This design was run with modified .lib files in place of the original ASAP7 PDK's. Gate delays, capacitances and power were changed (see the excerpt below), so these are not the results of the original ASAP7. The PDK's .lef, .gds and wire RC files are unchanged.

$ cat config.mk
export PLATFORM = asap7
export DESIGN_NAME = tone_voice_bank
export DESIGN_NICKNAME = d
export VERILOG_FILES = /design/src/rtl/tone_voice_bank.sv
export SDC_FILE = /design/constraint.sdc
export NUM_CORES = 1
export LEC_CHECK = 0
export BC_NLDM_LIB_FILES = /design/modified/asap7sc7p5t_AO_RVT_FF_nldm_211120.lib /design/modified/asap7sc7p5t_INVBUF_RVT_FF_nldm_220122.lib /design/modified/asap7sc7p5t_OA_RVT_FF_nldm_211120.lib /design/modified/asap7sc7p5t_SIMPLE_RVT_FF_nldm_211120.lib /design/modified/asap7sc7p5t_SEQ_RVT_FF_nldm_220123.lib
export BUFFER_PORTS_ARGS = -buffer_cell BUFx4_ASAP7_75t_R
export CAP_MARGIN = 20
export CORE_UTILIZATION = 60
export CORNER = BC
export DETAILED_ROUTE_END_ITERATION = 12
export MAX_ROUTING_LAYER = M5
export PLACE_DENSITY_LB_ADDON = 0.25
export SYNTH_ARGS = -nofsm -noshare
export SYNTH_HDL_FRONTEND = slang
export SYNTH_SLANG_ARGS = --single-unit
$ cat constraint.sdc
# times in ps, capacitances in fF
create_clock -name clk -period 430 [get_ports clk]
set_input_delay 86 -clock clk [delete_from_list [all_inputs] [get_ports clk]]
set_output_delay 86 -clock clk [all_outputs]
set_load 1 [all_outputs]
$ cat src/rtl/tone_voice_bank.sv
// tone_voice_bank
//   Multi-channel square-wave tone generator. Each of CHANNELS voices decodes
//   a 3-bit note code plus a 2-bit octave up-shift into a half-period (in clk
//   cycles, tuned for 12 MHz). The voice then produces a square wave that
//   starts and stops only on waveform boundaries, so every high pulse is
//   exactly half_q cycles long.
//
//   Optional feature macro: TONE_BANK_MIX_EN
//     defined   : mix_out = registered popcount of wave_out (1-cycle latency)
//     undefined : mix_out is tied to 0
//
// Ports
//   clk      in   1            system clock
//   rst      in   1            synchronous active-high reset
//   note     in   3*CHANNELS   note code, channel i at [3i+2:3i]
//   octave   in   2*CHANNELS   octave up-shift, channel i at [2i+1:2i]
//   gate     in   CHANNELS     per-channel key-on level
//   wave_out out  CHANNELS     per-channel square wave
//   active   out  CHANNELS     channel is in RUN or RELEASE
//   mix_out  out  clog2(CHANNELS+1)  count of high waves, previous cycle
//
// Handshake: there is no valid/ready pair; gate is a level sampled every
// clock, and wave_out/active/mix_out are valid every cycle after reset.
module tone_voice_bank #(
   parameter int CHANNELS = 4,
   parameter int CNT_W    = 16
) (
   input  logic                              clk,
   input  logic                              rst,
   input  logic [3*CHANNELS-1:0]             note,
   input  logic [2*CHANNELS-1:0]             octave,
   input  logic [CHANNELS-1:0]               gate,
   output logic [CHANNELS-1:0]               wave_out,
   output logic [CHANNELS-1:0]               active,
   output logic [$clog2(CHANNELS+1)-1:0]     mix_out
);

   localparam int MIX_W = $clog2(CHANNELS+1);

   typedef enum logic [1:0] {
      IDLE    = 2'd0,
      RUN     = 2'd1,
      RELEASE = 2'd2
   } state_t;

   function automatic logic [CNT_W-1:0] decode(input logic [2:0] n,
                                               input logic [1:0] o);
      logic [CNT_W-1:0] base;
      case (n)
         3'b000:  base = CNT_W'(22940); // C4
         3'b001:  base = CNT_W'(20434); // D4
         3'b011:  base = CNT_W'(18204); // E4
         3'b100:  base = CNT_W'(17190); // F4
         3'b110:  base = CNT_W'(15306); // G4
         3'b101:  base = CNT_W'(13636); // A4
         3'b010:  base = CNT_W'(12148); // B4
         default: base = CNT_W'(11471); // C5 (3'b111)
      endcase
      return base >> o;
   endfunction

   for (genvar i = 0; i < CHANNELS; i++) begin : g_ch
      state_t           state, state_n;
      logic [CNT_W-1:0] cnt, cnt_n;
      logic [CNT_W-1:0] half_q, half_n;
      logic             wave, wave_n;
      logic [CNT_W-1:0] half_dec;
      logic             at_end;

      assign half_dec = decode(note[3*i +: 3], octave[2*i +: 2]);
      assign at_end   = (cnt == half_q - CNT_W'(1));

      always_ff @(posedge clk) begin
         if (rst) begin
            state  <= IDLE;
            cnt    <= '0;
            half_q <= '0;
            wave   <= 1'b0;
         end else begin
            state  <= state_n;
            cnt    <= cnt_n;
            half_q <= half_n;
            wave   <= wave_n;
         end
      end

      always_comb begin
         state_n = state;
         cnt_n   = cnt;
         half_n  = half_q;
         wave_n  = wave;
         case (state)
            IDLE: begin
               cnt_n  = '0;
               wave_n = 1'b0;
               if (gate[i]) begin
                  state_n = RUN;
                  wave_n  = 1'b1;
                  half_n  = half_dec;
               end
            end
            RUN, RELEASE: begin
               if (gate[i]) begin
                  // Re-gating out of RELEASE simply resumes RUN counting, so
                  // the waveform carries on without a hiccup.
                  state_n = RUN;
                  if (at_end) begin
                     cnt_n  = '0;
                     wave_n = ~wave;
                     // Pitch is only picked up at a rising edge (period start).
                     if (!wave) half_n = half_dec;
                  end else begin
                     cnt_n = cnt + CNT_W'(1);
                  end
               end else if (!wave) begin
                  // Key-off during the low phase: stop right away.
                  state_n = IDLE;
                  cnt_n   = '0;
               end else if (at_end) begin
                  // High phase of the released note completes.
                  state_n = IDLE;
                  wave_n  = 1'b0;
                  cnt_n   = '0;
               end else begin
                  state_n = RELEASE;
                  cnt_n   = cnt + CNT_W'(1);
               end
            end
            default: begin
               state_n = IDLE;
               cnt_n   = '0;
               wave_n  = 1'b0;
            end
         endcase
      end

      assign wave_out[i] = wave;
      assign active[i]   = (state != IDLE);
   end

`ifdef TONE_BANK_MIX_EN
   logic [MIX_W-1:0] pop;
   logic [MIX_W-1:0] mix_q;

   always_comb begin
      pop = '0;
      for (int k = 0; k < CHANNELS; k++) pop = pop + MIX_W'(wave_out[k]);
   end

   always_ff @(posedge clk) begin
      if (rst) mix_q <= '0;
      else     mix_q <= pop;
   end

   assign mix_out = mix_q;
`else
   assign mix_out = '0;
`endif

endmodule
$ cat asap7_excerpts/config.mk
# From asap7/config.mk (excerpt)
# A value set with ?= is a default, which the design's own settings replace.
export DONT_USE_CELLS          = *x1p*_ASAP7* *xp*_ASAP7*
export DONT_USE_CELLS          += SDF* ICG*
export IO_PLACER_H             ?= M4
export IO_PLACER_V             ?= M5
export PLACE_DENSITY ?= 0.60
export MIN_ROUTING_LAYER       ?= M2
export MIN_CLK_ROUTING_LAYER   ?= M4
export MAX_ROUTING_LAYER       ?= M7
$ cat asap7_excerpts/tech.lef
# From asap7/lef/asap7_tech_1x_201209.lef (excerpt)
LAYER M1
  TYPE ROUTING ;
  DIRECTION VERTICAL ;
  PITCH 0.036 ;
  WIDTH 0.018 ;
END M1
LAYER M2
  TYPE ROUTING ;
  DIRECTION HORIZONTAL ;
  WIDTH 0.018 ;
  PITCH 0.045 0.036 ;
END M2
LAYER M3
  TYPE ROUTING ;
  DIRECTION VERTICAL ;
  PITCH 0.036 ;
  WIDTH 0.018 ;
END M3
LAYER M4
  TYPE ROUTING ;
  DIRECTION HORIZONTAL ;
  PITCH 0.048 ;
  WIDTH 0.024 ;
END M4
LAYER M5
  TYPE ROUTING ;
  DIRECTION VERTICAL ;
  PITCH 0.048 ;
  WIDTH 0.024 ;
END M5
LAYER M6
  TYPE ROUTING ;
  DIRECTION HORIZONTAL ;
  PITCH 0.064 ;
  WIDTH 0.032 ;
END M6
LAYER M7
  TYPE ROUTING ;
  DIRECTION VERTICAL ;
  PITCH 0.064 ;
  WIDTH 0.032 ;
  TYPE ROUTING ;
  DIRECTION VERTICAL ;
END M7
# From asap7/lef/asap7sc7p5t_28_R_1x_220121a.lef (excerpt)
SITE asap7sc7p5t
  CLASS CORE ;
  SIZE 0.054 BY 0.270 ;
END asap7sc7p5t
$ cat asap7_excerpts/setRC.tcl
# From asap7/setRC.tcl (excerpt)
# kohm/um and fF/um, for estimates until the routed wires are extracted.
set_layer_rc -layer M2 -resistance 4.62311E-02 -capacitance 1.84542E-01
set_layer_rc -layer M3 -resistance 3.63251E-02 -capacitance 1.53955E-01
set_layer_rc -layer M4 -resistance 2.03083E-02 -capacitance 1.89434E-01
set_layer_rc -layer M5 -resistance 1.93005E-02 -capacitance 1.71593E-01
set_layer_rc -layer M6 -resistance 1.18619E-02 -capacitance 1.76146E-01
set_layer_rc -layer M7 -resistance 1.25311E-02 -capacitance 1.47030E-01
set_wire_rc -signal -resistance 3.23151E-02 -capacitance 1.73323E-01
set_wire_rc -clock -resistance 5.13971E-02 -capacitance 1.44549E-01
$ cat asap7_excerpts/modified/cells.lib
/* Modified .lib (not the original ASAP7 values) */
/* An excerpt, not the whole library; the values are the modified ones that the flow read. It holds,
   for a selection of cell families, the type with the most total area after synthesis of the first
   run. Some cells of the worst setup path after synthesis of the first run are included. Delay
   tables are given for some arcs of that path, cut to the rows and columns near its slews and
   loads. Of an arc's conditions, only those that set its delay on the path are kept. The other
   tables are samples, cut to their first index points. Units and nominal conditions, the same in
   each file, are given once. Other cells, attributes and tables are omitted. */
/* /design/modified/asap7sc7p5t_AO_RVT_FF_nldm_211120.lib (modified) */
library (asap7sc7p5t_AO_RVT_FF_nldm_211120) {
  delay_model : table_lookup;
  capacitive_load_unit (1,ff);
  leakage_power_unit : "1pW";
  time_unit : "1ps";
  voltage_unit : "1V";
  input_threshold_pct_fall : 50;
  input_threshold_pct_rise : 50;
  nom_voltage : 0.77;
  output_threshold_pct_fall : 50;
  output_threshold_pct_rise : 50;
  slew_lower_threshold_pct_fall : 10;
  slew_lower_threshold_pct_rise : 10;
  slew_upper_threshold_pct_fall : 90;
  slew_upper_threshold_pct_rise : 90;
  lu_table_template (delay_template_7x7_x1) {
    variable_1 : input_net_transition;
    variable_2 : total_output_net_capacitance;
  }
  power_lut_template (power_template_7x7_x1) {
    variable_1 : input_transition_time;
    variable_2 : total_output_net_capacitance;
  }
  cell (AO21x1_ASAP7_75t_R) {
    area : 0.08748;
    leakage_power () {
      value : 69.7128;
    }
    pin (Y) {
      direction : output;
      function : "(A1 * A2) + (B)";
      max_capacitance : 46.08;
      timing () {
        related_pin : "A1";
        timing_sense : positive_unate;
        timing_type : combinational;
        cell_rise (delay_template_7x7_x1) {
          index_1 ("5, 10, 20");
          index_2 ("0.72, 1.44, 2.88");
          values ( \
            "14.0283, 16.6162, 21.2515", \
            "15.0271, 17.6193, 22.2485", \
            "16.6809, 19.3205, 23.9989" \
          );
        }
      }
      internal_power () {
        related_pin : "B";
        when : "(!A1 * !A2)";
        rise_power (power_template_7x7_x1) {
          index_1 ("5, 10, 20");
          index_2 ("0.72, 1.44");
          values ( \
            "0.117089, 0.122598", \
            "0.111467, 0.116", \
            "0.108175, 0.112284" \
          );
        }
      }
    }
    pin (A1) {
      direction : input;
      capacitance : 0.545607;
    }
    pin (A2) {
      direction : input;
      capacitance : 0.558072;
    }
    pin (B) {
      direction : input;
      capacitance : 0.558327;
    }
  }
}
/* /design/modified/asap7sc7p5t_INVBUF_RVT_FF_nldm_220122.lib (modified) */
library (asap7sc7p5t_INVBUF_RVT_FF_nldm_211120) {
  lu_table_template (delay_template_7x7_x1) {
    variable_1 : input_net_transition;
    variable_2 : total_output_net_capacitance;
  }
  cell (BUFx2_ASAP7_75t_R) {
    area : 0.0729;
    leakage_power () {
      value : 51.3174;
    }
    pin (Y) {
      direction : output;
      function : "A";
      max_capacitance : 92.16;
    }
    pin (A) {
      direction : input;
      capacitance : 0.478945;
    }
  }
  cell (BUFx6f_ASAP7_75t_R) {
    area : 0.1458;
    pin (Y) {
      direction : output;
      function : "A";
      max_capacitance : 184.32;
      timing () {
        related_pin : "A";
        timing_sense : positive_unate;
        timing_type : combinational;
        cell_rise (delay_template_7x7_x1) {
          index_1 ("10, 20, 40");
          index_2 ("2.88, 5.76, 11.52");
          values ( \
            "15.3062, 17.3344, 20.8288", \
            "18.3485, 20.4001, 23.9096", \
            "22.5163, 24.6254, 28.2229" \
          );
        }
      }
    }
    pin (A) {
      direction : input;
      capacitance : 1.10652;
    }
  }
  cell (INVx1_ASAP7_75t_R) {
    area : 0.04374;
    leakage_power () {
      value : 19.5697;
    }
    pin (Y) {
      direction : output;
      function : "!A";
      max_capacitance : 46.08;
      timing () {
        related_pin : "A";
        timing_sense : negative_unate;
        timing_type : combinational;
        cell_rise (delay_template_7x7_x1) {
          index_1 ("5, 10");
          index_2 ("0.72, 1.44");
          values ( \
            "4.58177, 6.32393", \
            "5.88563, 7.80744" \
          );
        }
      }
    }
    pin (A) {
      direction : input;
      capacitance : 0.793111;
    }
  }
}
/* /design/modified/asap7sc7p5t_OA_RVT_FF_nldm_211120.lib (modified) */
library (asap7sc7p5t_OA_RVT_FF_nldm_211120) {
  lu_table_template (delay_template_7x7_x1) {
    variable_1 : input_net_transition;
    variable_2 : total_output_net_capacitance;
  }
  cell (OA211x2_ASAP7_75t_R) {
    area : 0.11664;
    leakage_power () {
      value : 103.278;
    }
    pin (Y) {
      direction : output;
      function : "(A1 * B * C) + (A2 * B * C)";
      max_capacitance : 92.16;
      timing () {
        related_pin : "B";
        timing_sense : positive_unate;
        timing_type : combinational;
        when : "(A1 * !A2 * C)";
        cell_rise (delay_template_7x7_x1) {
          index_1 ("5, 10");
          index_2 ("1.44, 2.88");
          values ( \
            "23.7825, 27.2022", \
            "24.9956, 28.4142" \
          );
        }
      }
    }
    pin (A1) {
      direction : input;
      capacitance : 0.405875;
    }
    pin (A2) {
      direction : input;
      capacitance : 0.427814;
    }
    pin (B) {
      direction : input;
      capacitance : 0.327763;
    }
    pin (C) {
      direction : input;
      capacitance : 0.335446;
    }
  }
}
/* /design/modified/asap7sc7p5t_SIMPLE_RVT_FF_nldm_211120.lib (modified) */
library (asap7sc7p5t_SIMPLE_RVT_FF_nldm_250407) {
  lu_table_template (delay_template_7x7) {
    variable_1 : input_net_transition;
    variable_2 : total_output_net_capacitance;
  }
  power_lut_template (power_template_7x7) {
    variable_1 : input_transition_time;
    variable_2 : total_output_net_capacitance;
  }
  cell (AND3x1_ASAP7_75t_R) {
    area : 0.08748;
    cell_leakage_power : 74.1546;
    leakage_power () {
      value : 74.1546;
    }
    pin (Y) {
      direction : output;
      function : "(A * B * C)";
      max_capacitance : 46.08;
    }
    pin (A) {
      direction : input;
      capacitance : 0.718654;
    }
    pin (B) {
      direction : input;
      capacitance : 0.673692;
    }
    pin (C) {
      direction : input;
      capacitance : 0.709959;
    }
  }
  cell (AND5x2_ASAP7_75t_R) {
    area : 0.2916;
    pin (Y) {
      direction : output;
      function : "(A * B * C * D * E)";
      max_capacitance : 368.64;
      timing () {
        related_pin : "B";
        timing_sense : positive_unate;
        timing_type : combinational;
        cell_rise (delay_template_7x7) {
          index_1 ("5, 10, 20");
          index_2 ("5.76, 11.52");
          values ( \
            "36.4236, 46.6916", \
            "37.6602, 47.9043", \
            "40.0099, 50.256" \
          );
        }
      }
    }
    pin (A) {
      direction : input;
      capacitance : 1.19529;
    }
    pin (B) {
      direction : input;
      capacitance : 1.14246;
    }
    pin (C) {
      direction : input;
      capacitance : 1.17743;
    }
    pin (D) {
      direction : input;
      capacitance : 1.1408;
    }
    pin (E) {
      direction : input;
      capacitance : 1.12791;
    }
  }
  cell (MAJx2_ASAP7_75t_R) {
    area : 0.13122;
    cell_leakage_power : 150.917;
    leakage_power () {
      value : 150.917;
    }
    pin (Y) {
      direction : output;
      function : "(A * B) + (A * C) + (B * C)";
      max_capacitance : 92.16;
      timing () {
        related_pin : "A";
        timing_sense : positive_unate;
        timing_type : combinational;
        cell_rise (delay_template_7x7) {
          index_1 ("5, 10, 20");
          index_2 ("1.44, 2.88");
          values ( \
            "18.9228, 21.8504", \
            "20.5674, 23.4904", \
            "23.8206, 26.735" \
          );
        }
      }
    }
    pin (A) {
      direction : input;
      capacitance : 0.495067;
    }
    pin (B) {
      direction : input;
      capacitance : 0.938025;
    }
    pin (C) {
      direction : input;
      capacitance : 0.807795;
    }
  }
  cell (NAND2x1_ASAP7_75t_R) {
    area : 0.08748;
    cell_leakage_power : 44.5439;
    leakage_power () {
      value : 44.5439;
    }
    pin (Y) {
      direction : output;
      function : "(!A) + (!B)";
      max_capacitance : 46.08;
      timing () {
        related_pin : "B";
        timing_sense : negative_unate;
        timing_type : combinational;
        cell_rise (delay_template_7x7) {
          index_1 ("5, 10, 20");
          index_2 ("0.72, 1.44");
          values ( \
            "3.92465, 5.23662", \
            "4.91644, 6.24733", \
            "6.32911, 8.0892" \
          );
        }
      }
      internal_power () {
        related_pin : "B";
        rise_power (power_template_7x7) {
          index_1 ("5, 10, 20");
          index_2 ("0.72, 1.44");
          values ( \
            "0.147625, 0.161402", \
            "0.134643, 0.146596", \
            "0.130053, 0.137204" \
          );
        }
      }
    }
    pin (A) {
      direction : input;
      capacitance : 0.949502;
    }
    pin (B) {
      direction : input;
      capacitance : 0.950884;
    }
  }
  cell (NOR2x1_ASAP7_75t_R) {
    area : 0.08748;
    cell_leakage_power : 27.9825;
    leakage_power () {
      value : 27.9825;
    }
    pin (Y) {
      direction : output;
      function : "(!A * !B)";
      max_capacitance : 46.08;
      timing () {
        related_pin : "A";
        timing_sense : negative_unate;
        timing_type : combinational;
        cell_rise (delay_template_7x7) {
          index_1 ("5, 10");
          index_2 ("0.72, 1.44");
          values ( \
            "6.45256, 8.24906", \
            "7.61158, 9.46542" \
          );
        }
      }
    }
    pin (A) {
      direction : input;
      capacitance : 0.958707;
    }
    pin (B) {
      direction : input;
      capacitance : 0.971687;
    }
  }
  cell (OR3x1_ASAP7_75t_R) {
    area : 0.08748;
    cell_leakage_power : 53.1489;
    leakage_power () {
      value : 53.1489;
    }
    pin (Y) {
      direction : output;
      function : "(A) + (B) + (C)";
      max_capacitance : 46.08;
    }
    pin (A) {
      direction : input;
      capacitance : 0.712528;
    }
    pin (B) {
      direction : input;
      capacitance : 0.668374;
    }
    pin (C) {
      direction : input;
      capacitance : 0.704432;
    }
  }
  cell (OR4x1_ASAP7_75t_R) {
    area : 0.10206;
    pin (Y) {
      direction : output;
      function : "(A) + (B) + (C) + (D)";
      max_capacitance : 46.08;
      timing () {
        related_pin : "C";
        timing_sense : positive_unate;
        timing_type : combinational;
        cell_fall (delay_template_7x7) {
          index_1 ("5, 10");
          index_2 ("0.72, 1.44, 2.88");
          values ( \
            "25.2611, 28.1723, 32.9238", \
            "26.1634, 29.0612, 33.818" \
          );
        }
      }
    }
    pin (A) {
      direction : input;
      capacitance : 0.716054;
    }
    pin (B) {
      direction : input;
      capacitance : 0.668873;
    }
    pin (C) {
      direction : input;
      capacitance : 0.667444;
    }
    pin (D) {
      direction : input;
      capacitance : 0.687183;
    }
  }
  cell (TIELOx1_ASAP7_75t_R) {
    area : 0.04374;
    cell_leakage_power : 1.07552;
    leakage_power () {
      value : 1.07552;
    }
    pin (L) {
      direction : output;
      function : "0";
    }
  }
  cell (XNOR2x2_ASAP7_75t_R) {
    area : 0.16038;
    cell_leakage_power : 128.123;
    leakage_power () {
      value : 128.123;
    }
    pin (Y) {
      direction : output;
      function : "(A * B) + (!A * !B)";
      max_capacitance : 92.16;
      timing () {
        related_pin : "B";
        timing_sense : negative_unate;
        timing_type : combinational;
        when : "!A";
        cell_fall (delay_template_7x7) {
          index_1 ("10, 20, 40");
          index_2 ("1.44, 2.88, 5.76");
          values ( \
            "24.4721, 26.9322, 30.9701", \
            "26.2869, 28.7482, 32.7952", \
            "28.7976, 31.2364, 35.2486" \
          );
        }
      }
    }
    pin (A) {
      direction : input;
      capacitance : 1.23375;
    }
    pin (B) {
      direction : input;
      capacitance : 1.15635;
    }
  }
}
/* /design/modified/asap7sc7p5t_SEQ_RVT_FF_nldm_220123.lib (modified) */
library (asap7sc7p5t_SEQ_RVT_FF_nldm_220123) {
  lu_table_template (delay_template_7x7) {
    variable_1 : input_net_transition;
    variable_2 : total_output_net_capacitance;
  }
  power_lut_template (passive_power_template_7x1) {
    variable_1 : input_transition_time;
  }
  cell (DFFHQNx1_ASAP7_75t_R) {
    area : 0.2916;
    leakage_power () {
      value : 111.517;
    }
    pin (QN) {
      direction : output;
      function : "IQN";
      max_capacitance : 46.08;
      timing () {
        related_pin : "CLK";
        timing_sense : non_unate;
        timing_type : rising_edge;
        cell_rise (delay_template_7x7) {
          index_1 ("5, 10");
          index_2 ("0.72, 1.44");
          values ( \
            "28.6917, 31.5233", \
            "30.0286, 32.8264" \
          );
        }
      }
    }
    pin (CLK) {
      direction : input;
      capacitance : 0.407168;
      internal_power () {
        when : "(!D * !QN)";
        fall_power (passive_power_template_7x1) {
          index_1 ("5, 10, 20");
          values ( \
            "0.46716, 0.463389, 0.460033" \
          );
        }
      }
    }
    pin (D) {
      direction : input;
      capacitance : 0.484653;
    }
    ff (IQN,IQNN) {
      clocked_on : "CLK";
      next_state : "!D";
    }
  }
}
Results with the modified .lib:
Word level (Yosys, flattened, before mapping). Cells that the tools add are included.

$add $sub $neg: 8. Reduce and logical (&&, ||, !) cells: 28. Bitwise logic cells: 8. Eq/ne operators: 56. Shift operators: 4. Mux-type cells: 80.

Operators by type and width (number): 2-to-1 mux 16 bit (28); one-hot mux 15 bit (7 select lines) (4); one-hot mux 16 bit (2 select lines) (4); adder 16 x 1 -> 16 bit (second input constant) (4); equality test 16 bit (4); right shift 16 x 2 -> 16 bit (4); subtractor 16 x 1 -> 16 bit (second input constant) (4); equality test 3 bit (second input constant) (12); 2-to-1 mux 2 bit (16); != test 2 bit (second input constant) (16); equality test 3 x 2 -> 1 bit (second input constant) (8); 2-to-1 mux 1 bit (20); AND reduction 5 bit (4); one-hot mux 2 bit (2 select lines) (4); nonzero test 2 bit (8); OR reduction 2 bit (8); equality test 3 x 1 -> 1 bit (second input constant) (4); logical NOT 3 bit (4); != test 3 bit (second input constant) (4); equality test 2 x 1 -> 1 bit (second input constant) (4); equality test 2 bit (second input constant) (4); logical NOT 2 bit (4); NOT 1 bit (8); one-hot mux 1 bit (2 select lines) (4).

Logic and storage cells: 200. Output and inout bits: 11. Register bits: 140. Bits of input ports: 26.

Longest topological paths before layout. Gate-level depths: netlist of the first run.

Depth in word-level cells: 7. Depth in mapped cells: 12. Depth with buffers taken out: 8.

Worst setup path after synthesis of the first run. Ideal clock, no wire load.

Path type: flip-flop to flip-flop. Start point: reg g_ch[3].half_q[1]. End point: reg g_ch[3].half_q[12]. Required time: 417.3 ps. Path slack: 111.3 ps. Arrival time: 306.0 ps. Cell stages (with the launch flop): 13. Path buffers: 4. Setup time: 12.7 ps. Period minus slack after synthesis: 318.7 ps. Cell sequence: DFFHQNx1 BUFx6f AND5x2 BUFx6f AND3x1 XNOR2x2 OR4x1 OR5x1 OA33x2 BUFx4f NAND2x1 OA211x2 BUFx3.

Longest elaborated chain between the ends: 4.

Ends and longest elaborated chain: from (decl) (RTL line 65) `logic [CNT_W-1:0] half_q, half_n;`; from (signal assigned) (RTL line 82) `half_q <= half_n;`; subtractor 16 x 1 -> 16 bit (RTL line 71) `assign at_end = (cnt == half_q - CNT_W'(1));`; equality test 16 bit (RTL line 71); != test 2 bit (no source line); AND reduction 5 bit (no source line).

No other way between the ends. A chain may end at the register's enable or synchronous reset.

Worst setup path after layout of the first run.
Start point: reg g_ch[3].half_q[1]. End point: reg g_ch[3].half_q[6].

Same word-level chain as after synthesis.

The excerpt's cells in the synthesized netlist of the first run.
Cells by type: DFFHQNx1 (number 136, total area 39.658 sq um); NAND2x1 (number 143, total area 12.510 sq um); AO21x1 (number 110, total area 9.623 sq um); BUFx2 (number 126, total area 9.185 sq um); XNOR2x2 (number 54, total area 8.661 sq um); OA211x2 (number 69, total area 8.048 sq um); AND3x1 (number 88, total area 7.698 sq um); OR3x1 (number 73, total area 6.386 sq um); INVx1 (number 106, total area 4.636 sq um); NOR2x1 (number 53, total area 4.636 sq um); OR4x1 (number 29, total area 2.960 sq um); AND5x2 (number 5, total area 1.458 sq um); BUFx6f (number 8, total area 1.166 sq um); MAJx2 (number 2, total area 0.262 sq um); TIELOx1 (number 1, total area 0.044 sq um); types not in the excerpt (32) (number 493, total area 57.708 sq um); all cells (number 1496, total area 174.639 sq um).

Slew, load and delay along the worst setup path after synthesis of the first run. Ideal clock, no wire load.

Path type: flip-flop to flip-flop. Clock arrival at the launching flip-flop: 0.0 ps.

Arcs: DFFHQNx1 (arc CLK->QN, edges rise->rise, input transition 0.0 ps, load capacitance 1.11 fF, cell delay 28.9 ps); BUFx6f (arc A->Y, edges rise->rise, input transition 12.9 ps, load capacitance 5.77 fF, cell delay 18.2 ps); AND5x2 (arc B->Y, edges rise->rise, input transition 11.1 ps, load capacitance 2.55 fF, cell delay 32.2 ps); BUFx6f (arc A->Y, edges rise->rise, input transition 17.7 ps, load capacitance 8.36 fF, cell delay 21.3 ps); AND3x1 (arc C->Y, edges rise->rise, input transition 14.4 ps, load capacitance 1.16 fF, cell delay 22.5 ps); XNOR2x2 (arc B->Y, edges rise->fall, input transition 13.5 ps, load capacitance 0.67 fF, cell delay 23.8 ps); OR4x1 (arc C->Y, edges fall->fall, input transition 6.3 ps, load capacitance 0.57 fF, cell delay 24.9 ps); OR5x1 (arc C->Y, edges fall->fall, input transition 9.2 ps, load capacitance 0.87 fF, cell delay 31.5 ps); OA33x2 (arc B2->Y, edges fall->fall, input transition 12.3 ps, load capacitance 2.91 fF, cell delay 36.4 ps); BUFx4f (arc A->Y, edges fall->fall, input transition 19.1 ps, load capacitance 7.87 fF, cell delay 25.0 ps); NAND2x1 (arc B->Y, edges fall->rise, input transition 16.0 ps, load capacitance 0.33 fF, cell delay 4.9 ps); OA211x2 (arc B->Y, edges rise->rise, input transition 7.4 ps, load capacitance 0.58 fF, cell delay 22.3 ps); BUFx3 (arc A->Y, edges rise->rise, input transition 9.1 ps, load capacitance 0.48 fF, cell delay 14.1 ps).

Arrival time: 306.0 ps. Required time: 417.3 ps. Path slack: 111.3 ps.

Results with the modified .lib:
==> metrics.csv, run 1 <==
metric;value;unit
status;completed;
fmax;2737;MHz
period_needed;365.4;ps
antenna_left;0;
slew_headroom;52.74;%
cp_max_fo;31;
drv_slew;0;
syn_area;174.6;um2
syn_area_per_cell;0.1167;um2
synth-main-ff-cell;DFFHQNx1;
switching_share;33.45;%
synth_cells;1496;
final_layout_size_suffix_gt1_share;31.21;%
setup.worst_path.class;flop to flop;
vias_per_cell;8.121;
yosysTopAreaCell;DFFHQNx1;
seq_area_frac_synth;22.71;%
clock_latency;71;ps
finalSetupViolations;0;
wire_per_inst;2.022;um
crit_path_end_kind;flop;
synth_most_common_cell;NAND2x1;
row_count;62;
cts_made_buffers;17;
arrival;423;ps
clock-sinks;136;
port_buffers;33;
ys_types;47;
diodes;0;
rsz0062_at_grt;false;
fin_nets;1410;
cts_hold_buf;0;
r2r_start;g_ch[3].half_q[1];
start_kind;flop;
synth.area.top_cells;DFFHQNx1 (23%), NAND2x1 (7.2%), AO21x1 (5.5%);
grt_pass1_wl;5.085;mm
finalHoldViolCount;0;
vias;12350;
setup_tns;0;ps
synth_common_cells;NAND2x1 (143), DFFHQNx1 (136), BUFx2 (126);
hold-worst-slack;36.39;ps
die_area;363.3;um2
peakVddDrop;0.002786;V
coreArea;284.7;um2
max_cap_violations;0;
dp_hpwl;2.169;mm
yosys_warnings;1;
grt_max_degree;39;
tritoncts;built;
drcViolationCount;0;
regToRegSetupSlack;65;ps
htree_num_levels;4;
r2r_end;g_ch[3].half_q[6];
grt_usage;13.27;%
ys_ff_latch;136;
power.switching;0.4035;mW
cpMaxStageDelayCell;OA33x2;
min_delay_worst_endpoint;g_ch[2].state[1];
pin_count;37;
crit_required;488;ps
cts_buffer_depth;2;
die_h;19.06;um
power.density;6927;nW/um2
syn_to_final_growth;-0.2834;%
hold_path.class;input port to flop;
power.leakage;91.52;nW
grt-ovfl-total;0;
tightest_slew;151.2;ps
place_congestion;0.6124;
drtPass1Iterations;4;
grt_pass1_vias;11050;
hold_depth;2;
cts_resized;0;
drt-total-wl;3.075;mm
post-cts-setup-buffers;0;
p_seq_share;29.6;%
synthArstFlopShare;0;%
r2r_cells;8;
path_cells;AND5x2 > AND4x1 > XNOR2x2 > OR3x1 > OA211x2 > OA33x2 > OR4x1 > AOI21x1;
initial_core_util;61.33;%
drtIter0Drc;330;
synth_top_area_share;22.71;%
intPower;0.8027;mW
combPwrFrac;30.1;%
min-delay-start;gate[2];
cts_root_buf;BUFx4;
fin_skew;4.322;ps
die_w;19.06;um
finalCritPeriodShare;84.97;%
clk_pin_slew;13;ps
pwr-share-clk;40.3;%
cpPeakStageDelay;69;ps
## state kept, by name, indices dropped and copies added (netlist names)
signal / flops
g_ch.cnt: 64
g_ch.half_q: 60
g_ch.state: 8
g_ch.wave: 4
## per-layer routing
metal | GRT usage (%) | vias up | wire length, um
M1 | - | 5006 | -
M2 | 24.52 | 6800 | 1264
M3 | 20.96 | 503 | 1575
M4 | 1.661 | 43 | 190
M5 | 2.108 | 0 | 45
M6 | - | 0 | 0
M7 | - | - | 0
## layout make-up
cell class                      instances  area (um2)
Tie cell                                3      0.1312
Timing Repair Buffer                   36       3.630
Multi-Input combinational cell       1084       116.6
Clock buffer                           24       5.351
Clock inverter                          8      0.5540
Inverter                              106       4.636
Sequential cell                       136       39.66
Fill cell                            1531       110.6
Tap cell                              124       3.616
## placed cells by master, fill, tap and decap left out, drive strengths merged, types with 37 or more instances in the layout
cell type  count
OA21          55
OA211         69
AND3          89
DFFHQN       136
INV          114
NOR2          53
NAND2        143
AND2          66
BUF           60
XNOR2         56
OR2           45
AND4          51
AO21         110
OAI21         37
OR3           73
XOR2          45
## power groups by stage
stage,logic [mW],registers (mW),clock network [mW]
6_report,0.364,0.357,0.486
5_1_grt,0.379,0.359,0.503
4_1_cts,0.361,0.357,0.490
3_5_place_dp,0.360,0.366,0
3_3_place_gp,0.357,0.366,0
2_1_floorplan,0.368,0.348,0
## worst max-delay path: cells and delay by family, from the launching register on
| kind | cells | cell delay, ps |
|---|---|---|
| flops | 1 | 47 |
| compound gates | 3 | 112 |
| xor+xnor | 1 | 26 |
| simple gates | 4 | 155 |
## worst max path at each step
stage	startpoint	endpoint	slack, ps	cells after the start
global route	g_ch[3].half_q[1]	g_ch[3].half_q[6]	55	8
finish	g_ch[3].half_q[1]	g_ch[3].half_q[6]	65	8
floorplan	g_ch[3].half_q[1]	g_ch[3].half_q[12]	111	12
CTS	g_ch[3].half_q[1]	g_ch[3].half_q[6]	69	8
global placement	g_ch[1].half_q[1]	g_ch[1].half_q[12]	78	8
detailed placement	g_ch[3].half_q[1]	g_ch[3].half_q[6]	74	8
## through the flow
stage	util [%]	total power [mW]	instances	cell area [um2]	worst slack, ps
6_report	61.16	1.206	1521	174.1	64.62
5_1_grt	61.16	1.241	1521	174.1	54.72
4_1_cts	61.16	1.208	1521	174.1	69.03
3_5_place_dp	59.08	0.7263	1489	168.2	74.43
3_3_place_gp	59.08	0.7231	1489	168.2	77.68
2_1_floorplan	-	0.7163	1498	174.7	111.3
## kinds of logic (layout without fill, tap and decap cells)
logic type / count (synthesis) / after routing / share of synthesized area (%)
AND/OR/NAND/NOR: 592 / 592 / 32.07
AO/OA/AOI/OAI: 389 / 389 / 25.24
buffers and inverters: 275 / 174 / 10.52
flip-flops: 136 / 136 / 22.71
XOR/XNOR: 101 / 101 / 9.292
adder cells (fa/ha/maj): 2 / 2 / 0.1503
other: 1 / 3 / 0.02505
(Power assumes the default switching activity.)
==> run 2: changes to the inputs <==
Settings changed: CORE_UTILIZATION 60 to 57.
Clock period 430 ps to 320 ps, I/O delays scaled along.
Results with the modified .lib:
==> run 2 against run 1 <==
Against the previous run: setup slack got worse by 58 ps; sequential power increased by 29%; clock skew increased by 0.53 ps; final area increased by 3.1%; fmax increased by 16%; highest routed layer unchanged; routed wire length increased by 4.0%; sequential share of layout area decreased by 0.69 points; flip-flop and latch count unchanged; critical path depth increased by 2; non-clock buffer count increased by 62; combinational power increased by 48%; largest cell class unchanged; first-iteration DRC count increased by 51%.
==> metrics.csv, run 2 (synthesis results as in run 1) <==
metric;value;unit;change
status;completed;;unchanged
row_count;64;;was 62
largest_register;g_ch.cnt;;unchanged
cts_root_buf;BUFx4;;unchanged
crit_path_end_kind;flop;;unchanged
die_h;19.50;um;was 19.06 um
arrival;374;ps;was 423 ps
layout_commonest_cell;NAND2x1;;unchanged
dp_slack;8.623;ps;was 74.43 ps
postLayoutCoreUtil;59.59;%;was 61.16%
drtIter0Drc;497;;was 330
top_regs;g_ch.cnt (64), g_ch.half_q (60), g_ch.state (8);;unchanged
clk_pin_slew;14;ps;was 13 ps
fin_nets;1472;;was 1,410
p_seq_share;28.6;%;was 29.6%
place_congestion;0.6265;;was 0.6124
power.leakage;94.80;nW;was 91.52 nW
cp_max_fo;15;;was 31
path_cells;AND5x2 > BUFx4f > AOI21x1 > OR4x1 > AO22x1 > OR5x1 > OA33x2 > BUFx6f > OR3x1 > AOI21x1;;was AND5x2 > AND4x1 > XNOR2x2 > OR3x1 > OA211x2 > OA33x2 > OR4x1 > AOI21x1
cts_buffer_depth;2;;unchanged
drt-total-wl;3.197;mm;was 3.075 mm
post-place-cells;1551;;was 1,489
coreArea;301.4;um2;was 284.7 um2
max_cap_violations;0;;unchanged
tritoncts;built;;unchanged
setup_tns;0;ps;unchanged
hold_path.class;input port to flop;;unchanged
slew_headroom;72.93;%;was 52.74%
drtPass1Iterations;4;;unchanged
crit_buf_inv;2;;was 0
cpMostUsedCell;AOI21x1;;
largest_register_ffs;64;;unchanged
finalCritPeriodShare;98.04;%;was 84.97%
cpPeakStageDelay;42;ps;was 69 ps
initial_core_util;57.94;%;was 61.33%
power.density;9008;nW/um2;was 6927 nW/um2
combPwrFrac;33.4;%;was 30.1%
grt-ovfl-total;0;;unchanged
period_needed;313.7;ps;was 365.4 ps
drv_slew;0;;unchanged
start_kind;flop;;unchanged
fin_skew;4.853;ps;was 4.322 ps
finalSetupViolations;0;;unchanged
vias;12690;;was 12.35k
dp_hpwl;2.317;mm;was 2.169 mm
pin_count;37;;unchanged
htree_num_levels;4;;unchanged
grt_pass1_wl;5.266;mm;was 5.085 mm
cts_hold_buf;0;;unchanged
clock-sinks;136;;unchanged
drcViolationCount;0;;unchanged
syn_to_final_growth;2.847;%;was -0.2834%
fin_ws;6.266;ps;was 64.62 ps
rsz0062_at_grt;false;;unchanged
wire_per_inst;2.016;um;was 2.022 um
crit_required;380;ps;was 488 ps
fmax;3187;MHz;was 2737 MHz
peakVddDrop;0.003884;V;was 0.002786 V
clock_latency;72;ps;was 71 ps
switching_share;33.25;%;was 33.45%
diodes;0;;unchanged
port_buffers;33;;unchanged
finalHoldViolCount;0;;unchanged
setup.worst_path.class;flop to flop;;unchanged
die_w;19.50;um;was 19.06 um
cts_made_buffers;17;;unchanged
cpMaxStageDelayCell;AND5x2;;was OA33x2
grt_usage;13.15;%;was 13.27%
fin_cells;1586;;was 1,521
final_cell_mix;NAND2x1 (143), DFFHQNx1 (136), AO21x1 (110), INVx1 (106), AND3x1 (88);;was NAND2x1 (143), DFFHQNx1 (136), AO21x1 (110), INVx1 (107), AND3x1 (88)
final_layout_size_suffix_gt1_share;34.16;%;was 31.21%
die_area;380.4;um2;was 363.3 um2
tightest_slew;86.61;ps;was 151.2 ps
grt_pass1_vias;11290;;was 11.05k
antenna_left;0;;unchanged
pwr-share-clk;38.0;%;was 40.3%
power;1.618;mW;was 1.206 mW
crit_family;simple AND/OR/NAND/NOR gates;;unchanged
intPower;1.080;mW;was 0.8027 mW
power.switching;0.5380;mW;was 0.4035 mW
grt_max_degree;33;;was 39
vias_per_cell;8.004;;was 8.121
-- run 2: cell count changes in the layout (fill, tap and decap cells not counted), moves of 2 or more --
cell and change:
BUFx2 +2, BUFx6f +5, BUFx16f -2, INVx3 -2, BUFx3 +56
-- run 2: routing by layer --
layer	wire length (um)	track usage (%)	up-vias
M1	-	-	5129
M7	0	-	-
M5	41	1.706	0
M6	0	-	0
M4	222	1.807	44
M2	1268	24.06	6957
M3	1665	21.16	564
-- run 2: area by class of cell --
type | count | area [um2]
clock inverter | 6 | 0.4228
fill | 1657 | 121.8
tap | 128 | 3.732
timing repair buffer | 98 | 9.375
sequential | 136 | 39.66
inverter | 106 | 4.636
tie | 3 | 0.1312
clock buffer | 25 | 5.088
multi-input combinational | 1084 | 116.6
-- run 2: power by group through the flow --
| stage | registers [mW] | logic, mW | clock network [mW] |
|---|---|---|---|
| 6_report | 0.462 | 0.540 | 0.616 |
| 4_1_cts | 0.462 | 0.533 | 0.620 |
| 5_1_grt | 0.464 | 0.564 | 0.641 |
| 3_5_place_dp | 0.475 | 0.531 | 0 |
| 2_1_floorplan | 0.468 | 0.494 | 0 |
| 3_3_place_gp | 0.475 | 0.527 | 0 |
-- run 2: path summary, 6_finish.rpt --
check / cells after the start / to / start / slack, ps
setup reg to reg: 10 / g_ch[3].half_q[13] / g_ch[3].half_q[3] / 6
setup / recovery: 10 / g_ch[3].half_q[13] / g_ch[3].half_q[3] / 6
hold / removal: 2 / g_ch[2].state[1] / gate[2] / 11
hold reg to reg: 1 / g_ch[2].state[1] / g_ch[2].wave / 38
-- run 2: worst register-to-register path: cells and delay by family (launching register included) --
| kind | cells | stage delay (ps) |
|---|---|---|
| and+or+nand+nor | 4 | 129 |
| AOI/OAI and AO/OA | 4 | 84 |
| buffers and inverters | 2 | 55 |
| DFF | 1 | 35 |
-- run 2: metrics by stage --
step / instance area [um2] / hold WS [ps]
after floorplan: 174.7 / 35.44
after global placement: 173.7 / 37.33
after detailed placement: 173.7 / 38.61
after CTS: 179.2 / 8.781
after global routing: 179.6 / 7.673
final: 179.6 / 11.33
-- run 2: what timing repair did --
action / in CTS / in global routing
setup endpoints to repair: 0 / 5
endpoints found under the hold margin: 0 / 0
resized for setup: 0 / 1
setup buffers: 0 / 4
